===== src/rtl/cpu_run_ctrl_if.sv =====
// Core-side link of the run controller: the enable it drives and the WB-stage
// status it consumes. master = run controller, slave = CPU core.
interface cpu_run_ctrl_if;
    logic en;
    logic is_jump;
    logic is_branch;
    logic branched;
    logic halt;

    modport master (output en, input is_jump, is_branch, branched, halt);
    modport slave  (input en, output is_jump, is_branch, branched, halt);
endinterface


===== src/rtl/cpu_run_ctrl.sv =====
// Run / single-step / pause controller for the pipelined core, with sticky halt
// and saturating retirement statistics.
//
//   state  | meaning
//   IDLE   | after reset, core stopped, waiting for run or step
//   RUN    | core enabled every cycle
//   STEP   | core enabled for this one cycle, then PAUSE
//   PAUSE  | core stopped, resumable by run or step
//   HALTED | halt retired; absorbing until reset
module cpu_run_ctrl #(
    parameter int CntBits = 32
) (
    input  logic               clk,
    input  logic               rst_n,
    input  logic               btn_run,
    input  logic               btn_step,
    input  logic               btn_pause,
    input  logic               stats_clr,
    cpu_run_ctrl_if.master     core,
    output logic [2:0]         state,
    output logic [CntBits-1:0] cyc_cnt,
    output logic [CntBits-1:0] jump_cnt,
    output logic [CntBits-1:0] branch_cnt,
    output logic [CntBits-1:0] taken_cnt
);
    localparam logic [2:0] IDLE   = 3'd0;
    localparam logic [2:0] RUN    = 3'd1;
    localparam logic [2:0] STEP   = 3'd2;
    localparam logic [2:0] PAUSE  = 3'd3;
    localparam logic [2:0] HALTED = 3'd4;

    logic [2:0]         state_q, state_d;
    logic               btn_run_q, btn_step_q, btn_pause_q;
    logic               press_run, press_step, press_pause;
    logic               cnt_en;
    logic [CntBits-1:0] cyc_cnt_q, cyc_cnt_d;
    logic [CntBits-1:0] jump_cnt_q, jump_cnt_d;
    logic [CntBits-1:0] branch_cnt_q, branch_cnt_d;
    logic [CntBits-1:0] taken_cnt_q, taken_cnt_d;

    function automatic logic [CntBits-1:0] sat_inc(input logic [CntBits-1:0] v,
                                                   input logic inc);
        if (inc && (v != {CntBits{1'b1}})) return v + CntBits'(1);
        return v;
    endfunction

    assign press_run   = btn_run   & ~btn_run_q;
    assign press_step  = btn_step  & ~btn_step_q;
    assign press_pause = btn_pause & ~btn_pause_q;

    // Enable is a pure state decode so the core never sees a button glitch.
    assign core.en = (state_q == RUN) || (state_q == STEP);
    assign cnt_en  = core.en & ~core.halt;

    always_comb begin
        state_d = state_q;
        if (state_q != HALTED && core.halt) begin
            state_d = HALTED;
        end else begin
            case (state_q)
                IDLE: begin
                    if (press_step)      state_d = STEP;
                    else if (press_run)  state_d = RUN;
                end
                RUN: begin
                    if (press_pause)     state_d = PAUSE;
                    else if (press_step) state_d = STEP;
                end
                STEP:  state_d = PAUSE;
                PAUSE: begin
                    if (press_pause)     state_d = PAUSE;
                    else if (press_step) state_d = STEP;
                    else if (press_run)  state_d = RUN;
                end
                HALTED:  state_d = HALTED;
                default: state_d = IDLE;
            endcase
        end
    end

    always_comb begin
        cyc_cnt_d    = cyc_cnt_q;
        jump_cnt_d   = jump_cnt_q;
        branch_cnt_d = branch_cnt_q;
        taken_cnt_d  = taken_cnt_q;
        if (stats_clr) begin
            cyc_cnt_d    = '0;
            jump_cnt_d   = '0;
            branch_cnt_d = '0;
            taken_cnt_d  = '0;
        end else if (cnt_en) begin
            cyc_cnt_d    = sat_inc(cyc_cnt_q, 1'b1);
            jump_cnt_d   = sat_inc(jump_cnt_q, core.is_jump);
            branch_cnt_d = sat_inc(branch_cnt_q, core.is_branch);
            taken_cnt_d  = sat_inc(taken_cnt_q, core.is_branch & core.branched);
        end
    end

    always_ff @(posedge clk or negedge rst_n) begin
        if (!rst_n) begin
            state_q      <= IDLE;
            btn_run_q    <= 1'b0;
            btn_step_q   <= 1'b0;
            btn_pause_q  <= 1'b0;
            cyc_cnt_q    <= '0;
            jump_cnt_q   <= '0;
            branch_cnt_q <= '0;
            taken_cnt_q  <= '0;
        end else begin
            state_q      <= state_d;
            btn_run_q    <= btn_run;
            btn_step_q   <= btn_step;
            btn_pause_q  <= btn_pause;
            cyc_cnt_q    <= cyc_cnt_d;
            jump_cnt_q   <= jump_cnt_d;
            branch_cnt_q <= branch_cnt_d;
            taken_cnt_q  <= taken_cnt_d;
        end
    end

    assign state      = state_q;
    assign cyc_cnt    = cyc_cnt_q;
    assign jump_cnt   = jump_cnt_q;
    assign branch_cnt = branch_cnt_q;
    assign taken_cnt  = taken_cnt_q;
endmodule


===== src/flat_wrapper.sv =====
// flat-port wrapper written by rule: the top's interface ports become plain ports
module cpu_run_ctrl_flat 
#(
    parameter int CntBits = 32
)
  (clk, rst_n, btn_run, btn_step, btn_pause, stats_clr, state, cyc_cnt, jump_cnt, branch_cnt, taken_cnt, core_en, core_is_jump, core_is_branch, core_branched, core_halt);
  cpu_run_ctrl_if core_i ();
  input  logic clk;
  input  logic rst_n;
  input  logic btn_run;
  input  logic btn_step;
  input  logic btn_pause;
  input  logic stats_clr;
  output logic [2:0] state;
  output logic [CntBits-1:0] cyc_cnt;
  output logic [CntBits-1:0] jump_cnt;
  output logic [CntBits-1:0] branch_cnt;
  output logic [CntBits-1:0] taken_cnt;
  output wire logic [$bits(core_i.en)-1:0] core_en;
  input wire logic [$bits(core_i.is_jump)-1:0] core_is_jump;
  input wire logic [$bits(core_i.is_branch)-1:0] core_is_branch;
  input wire logic [$bits(core_i.branched)-1:0] core_branched;
  input wire logic [$bits(core_i.halt)-1:0] core_halt;
  assign core_en = core_i.en;
  assign core_i.is_jump = core_is_jump;
  assign core_i.is_branch = core_is_branch;
  assign core_i.branched = core_branched;
  assign core_i.halt = core_halt;
  cpu_run_ctrl #(.CntBits(CntBits)) u_core (.clk(clk), .rst_n(rst_n), .btn_run(btn_run), .btn_step(btn_step), .btn_pause(btn_pause), .stats_clr(stats_clr), .core(core_i), .state(state), .cyc_cnt(cyc_cnt), .jump_cnt(jump_cnt), .branch_cnt(branch_cnt), .taken_cnt(taken_cnt));
endmodule

===== config.mk =====
export PLATFORM = asap7
export DESIGN_NAME = cpu_run_ctrl_flat
export DESIGN_NICKNAME = d
export VERILOG_FILES = /design/src/rtl/cpu_run_ctrl_if.sv /design/src/rtl/cpu_run_ctrl.sv /design/src/flat_wrapper.sv
export SDC_FILE = /design/constraint.sdc
export NUM_CORES = 1
export LEC_CHECK = 0
export BUFFER_PORTS_ARGS = -buffer_cell BUFx2_ASAP7_75t_R
export CAP_MARGIN = 20
export CORE_ASPECT_RATIO = 0.5
export CORE_MARGIN = 1.2
export CORE_UTILIZATION = 50
export CORNER = BC
export CTS_BUF_LIST = BUFx4_ASAP7_75t_R
export CTS_CLUSTER_DIAMETER = 8
export CTS_CLUSTER_SIZE = 28
export DETAILED_ROUTE_END_ITERATION = 8
export PLACE_DENSITY = 0.72
export SLEW_MARGIN = 5
export SYNTH_ARGS = -nofsm -noshare
export SYNTH_HDL_FRONTEND = slang
export SYNTH_SLANG_ARGS = --single-unit
export TNS_END_PERCENT = 5

===== constraint.sdc =====
# times in ps, capacitances in fF
create_clock -name clk -period 300 [get_ports clk]
set_clock_uncertainty 15 [all_clocks]
set_input_delay 60 -clock clk [delete_from_list [all_inputs] [get_ports clk]]
set_output_delay 60 -clock clk [all_outputs]
set_load 0.5 [all_outputs]

==> results.txt <==
----------------------------------------------------
[Run status]
  Result of the run ... completed

[Critical path]
  Element type at the critical path start ... flip-flop
  Minimum setup slack among reg-to-reg paths ... 27 ps
  Category of the critical setup timing path ... flip-flop to flip-flop
  CP required ... 338 ps
  Reg2Reg Capture Point ... u_core.branch_cnt[30]$_DFFE_PN0P_
  Worst Reg-to-Reg Cells ... 6
  Cell-by-cell listing of the critical path ... OR5x2 > OR4x1 > NOR3x1 > BUFx3 > OAI21x1 > OA211x2
  Slowest cell on the critical path ... DFFASRHQNx1
  Critical path endpoint category ... flip-flop
  R2R Path Start ... u_core.branch_cnt[0]$_DFFE_PN0P_
  Crit Path Max Fanout ... 10
  WP data arrival ... 311 ps
  Largest incremental delay on the critical path ... 56 ps

[STA]
  Setup repair after global routing missed its margin ... no
  Part of the cycle the worst path needs ... 91.0%
  Final Hold Viols ... 0
  Minimum clock period after layout ... 273 ps
  Worst slew margin relative to its limit ... 59.0%
  Final setup violation count ... 0
  Fin. max-slew vios ... 0
  Tightest Pin Transition ... 131 ps
  Timing-limited maximum frequency ... 3.66 GHz
  Total Neg Setup Slack ... 0 ps
  Hold Slack ... 7.56 ps

[Power and ir drop]
  Static leakage ... 0.0659 uW
  Switching part of the total power ... 38.2%
  Cell internal power dissipation ... 562 uW
  Power per cell area ... 6530 nW/um^2
  Register share of total power ... 40.9%
  Proportion of power drawn by combinational gates ... 8.5%
  Power spent charging and discharging nets ... 348 uW
  Worst IR Drop VDD ... 4.59 mV
  Clk pwr share ... 50.7%

[Routing]
  Length of the first detailed-routing pass in iterations ... 4
  Via total after detailed routing ... 9,681
  Drt first-iter violations ... 256
  M4 Wirelength ... 290 microns
  Wire length on M2 ... 943 microns
  Post-detailed-route via-to-cell ratio ... 7.83
  Highest routed layer ... M5
  Routed wire length on M3 ... 1390 microns
  Final wirelength ... 2750 microns
  Remaining antenna violation count ... 0
  Average wire per standard cell ... 2.23 microns
  DRC viols ... 0

[Global route]
  Number of global-route vias before repair ... 8,800
  Wire length of the first global-routing pass ... 4350 microns
  Largest net degree at the start of global routing ... 55
  GRT Overall Usage ... 10.3%
  Total congestion overflow ... 0

[Layout]
  Proportion of layout cells with a drive suffix above 1 ... 27.2%
  Number of nets in the finished design ... 1,156
  Count of inserted antenna diode cells ... 0
  Area added between synthesis and finish ... 17.8%

[Clock network]
  TritonCTS clock tree ... done
  Clock latency on the worst-skew pair ... 58 ps
  Root buf cell ... BUFx4
  Maximum buffer depth of the clock tree ... 2
  Clock-pin slew of the registers on the worst-case setup and hold paths ... 19 ps
  Number of sinks handled by clock tree synthesis ... 134
  H-tree levels ... 4
  Clock buffers created by TritonCTS ... 17
  Post-CTS Resized ... 0

[Floorplanning]
  Die ar. ... 321 sq um
  Starting utilization of the core area ... 51.8%
  Placeable core region ... 229 sq um
  Total I/O pin count ... 142
  Y dimension of the die ... 13.3 microns
  Horizontal extent of the die ... 24.2 microns
  Number of cell rows ... 39

[Placed design]
  IO buf count ... 141
  HPWL Detailed ... 2000 microns
  Final GP Congestion ... 0.573

[Logic synthesis]
  Leading cell types by total area after synthesis ... DFFASRHQNx1, INVx1, OR4x1
  Syn Area/Cell ... 0.137 sq um
  Library cells used by synthesis ... 39
  Share of synthesized registers carrying an async set or reset ... 100%
  Cell area after technology mapping ... 118 sq um
  Share of Yosys cell area claimed by the top area cell type ... 42.9%
  Top cell type by total area after synthesis ... DFFASRHQNx1
  Count of warnings emitted by yosys ... 1
  Commonest cells in the netlist ... INVx1, DFFASRHQNx1, OR4x1
  Ys flop type ... DFFASRHQNx1
  Flip-flop and latch count after synthesis ... 134
  Post-synthesis sequential area ratio ... 42.9%
  Synthesized instance count ... 867
  Top-count cell post-synth ... INVx1

[Run]
  Number of max-cap violations ... 0

[Min path]
  Classification of the worst-slack hold path ... primary input to async pin

----------------------------------------------------
==> worst max-delay path by stage <==
stage | endpoint | start | slack, ps | depth (start not counted)
3_3_place_gp | u_core.branch_cnt[30]$_DFFE_PN0P_ | u_core.branch_cnt[0]$_DFFE_PN0P_ | 35 | 6
6_report | u_core.branch_cnt[30]$_DFFE_PN0P_ | u_core.branch_cnt[0]$_DFFE_PN0P_ | 27 | 6
5_1_grt | u_core.branch_cnt[28]$_DFFE_PN0P_ | u_core.branch_cnt[0]$_DFFE_PN0P_ | 19 | 6
2_1_floorplan | u_core.cyc_cnt[14]$_DFFE_PN0P_ | u_core.cyc_cnt[1]$_DFFE_PN0P_ | 50 | 6
4_1_cts | u_core.branch_cnt[30]$_DFFE_PN0P_ | u_core.branch_cnt[0]$_DFFE_PN0P_ | 28 | 6
3_5_place_dp | u_core.branch_cnt[30]$_DFFE_PN0P_ | u_core.branch_cnt[0]$_DFFE_PN0P_ | 32 | 6
==> cells by family (layout without fill, tap and decap cells) <==
logic type	Yosys count	after routing	share of synthesized area, %
and+or+nand+nor	325	325	26.9
xor gates and xnor gates	4	4	0.542
AOI/OAI and AO/OA	203	203	21.0
buffers and inverters	200	359	8.57
other	1	134	0.0369
DFF	134	134	42.9
==> placed cells by master (no fill, tap or decap), types with 18 or more instances in the layout <==
cell and count:
AND3x1 45, AND4x1 20, AO21x1 50, BUFx2 148
BUFx4 18, DFFASRHQNx1 134, INVx1 156, NAND2x1 25
NOR2x1 45, OA211x2 32, OA21x2 25, OAI21x1 19
OR2x2 19, OR3x1 48, OR4x1 59, OR5x1 18
TIEHIx1 134
==> critical path: cells and delay by family (launching register included) <==
| kind | cells | cell delay, ps |
|---|---|---|
| compound gates | 2 | 34 |
| buf+inv | 1 | 27 |
| flops | 1 | 56 |
| simple gates | 3 | 133 |
==> through the flow <==
stage	setup WS, ps	utilization (%)	area (sq um)	instances	total power (uW)
6_report	26.9	61.0	139	1237	910
5_1_grt	19.2	61.0	139	1237	943
4_1_cts	27.9	61.0	139	1236	915
3_5_place_dp	32.1	59.3	136	1197	458
3_3_place_gp	35.4	59.3	136	1197	458
2_1_floorplan	50.4	-	124	1000	433
==> flip-flops by register name, summed over array words and instances (netlist names) <==
signal and count:
u_core.branch_cnt 32, u_core.btn_pause_q 1, u_core.btn_run_q 1, u_core.btn_step_q 1, u_core.cyc_cnt 32, u_core.jump_cnt 32, u_core.state 3, u_core.taken_cnt 32
==> repair_timing <==
action	CTS	global route
setup buffers	0	0
hold endpoints to repair	34	1
hold buffers	7	1
==> power by group through the flow <==
stage / combinational [uW] / sequential [uW] / clock, uW
global placement: 73.4 / 384 / 0
global route: 81.9 / 372 / 489
CTS: 75.9 / 372 / 467
detailed placement: 73.9 / 384 / 0
floorplan: 49.2 / 384 / 0
finish: 76.9 / 372 / 461
==> layout make-up <==
| type | instances | area, sq um |
|---|---|---|
| tie cells | 134 | 5.86 |
| multi-input cells | 532 | 57.4 |
| clock buffers | 18 | 1.84 |
| clock inverters | 14 | 1.44 |
| well taps | 78 | 2.27 |
| inverters | 158 | 6.94 |
| flip-flops and latches | 134 | 50.8 |
| repair buffers | 169 | 12.9 |
| fillers | 1251 | 89.1 |
==> routing by layer <==
layer	global-route usage, %	vias up
M1	-	3513
M2	22.4	5289
M3	21.5	732
M4	2.98	147
M5	3.73	0
M6	0	0
M7	0	-
Power figures use the tool's default switching activity.
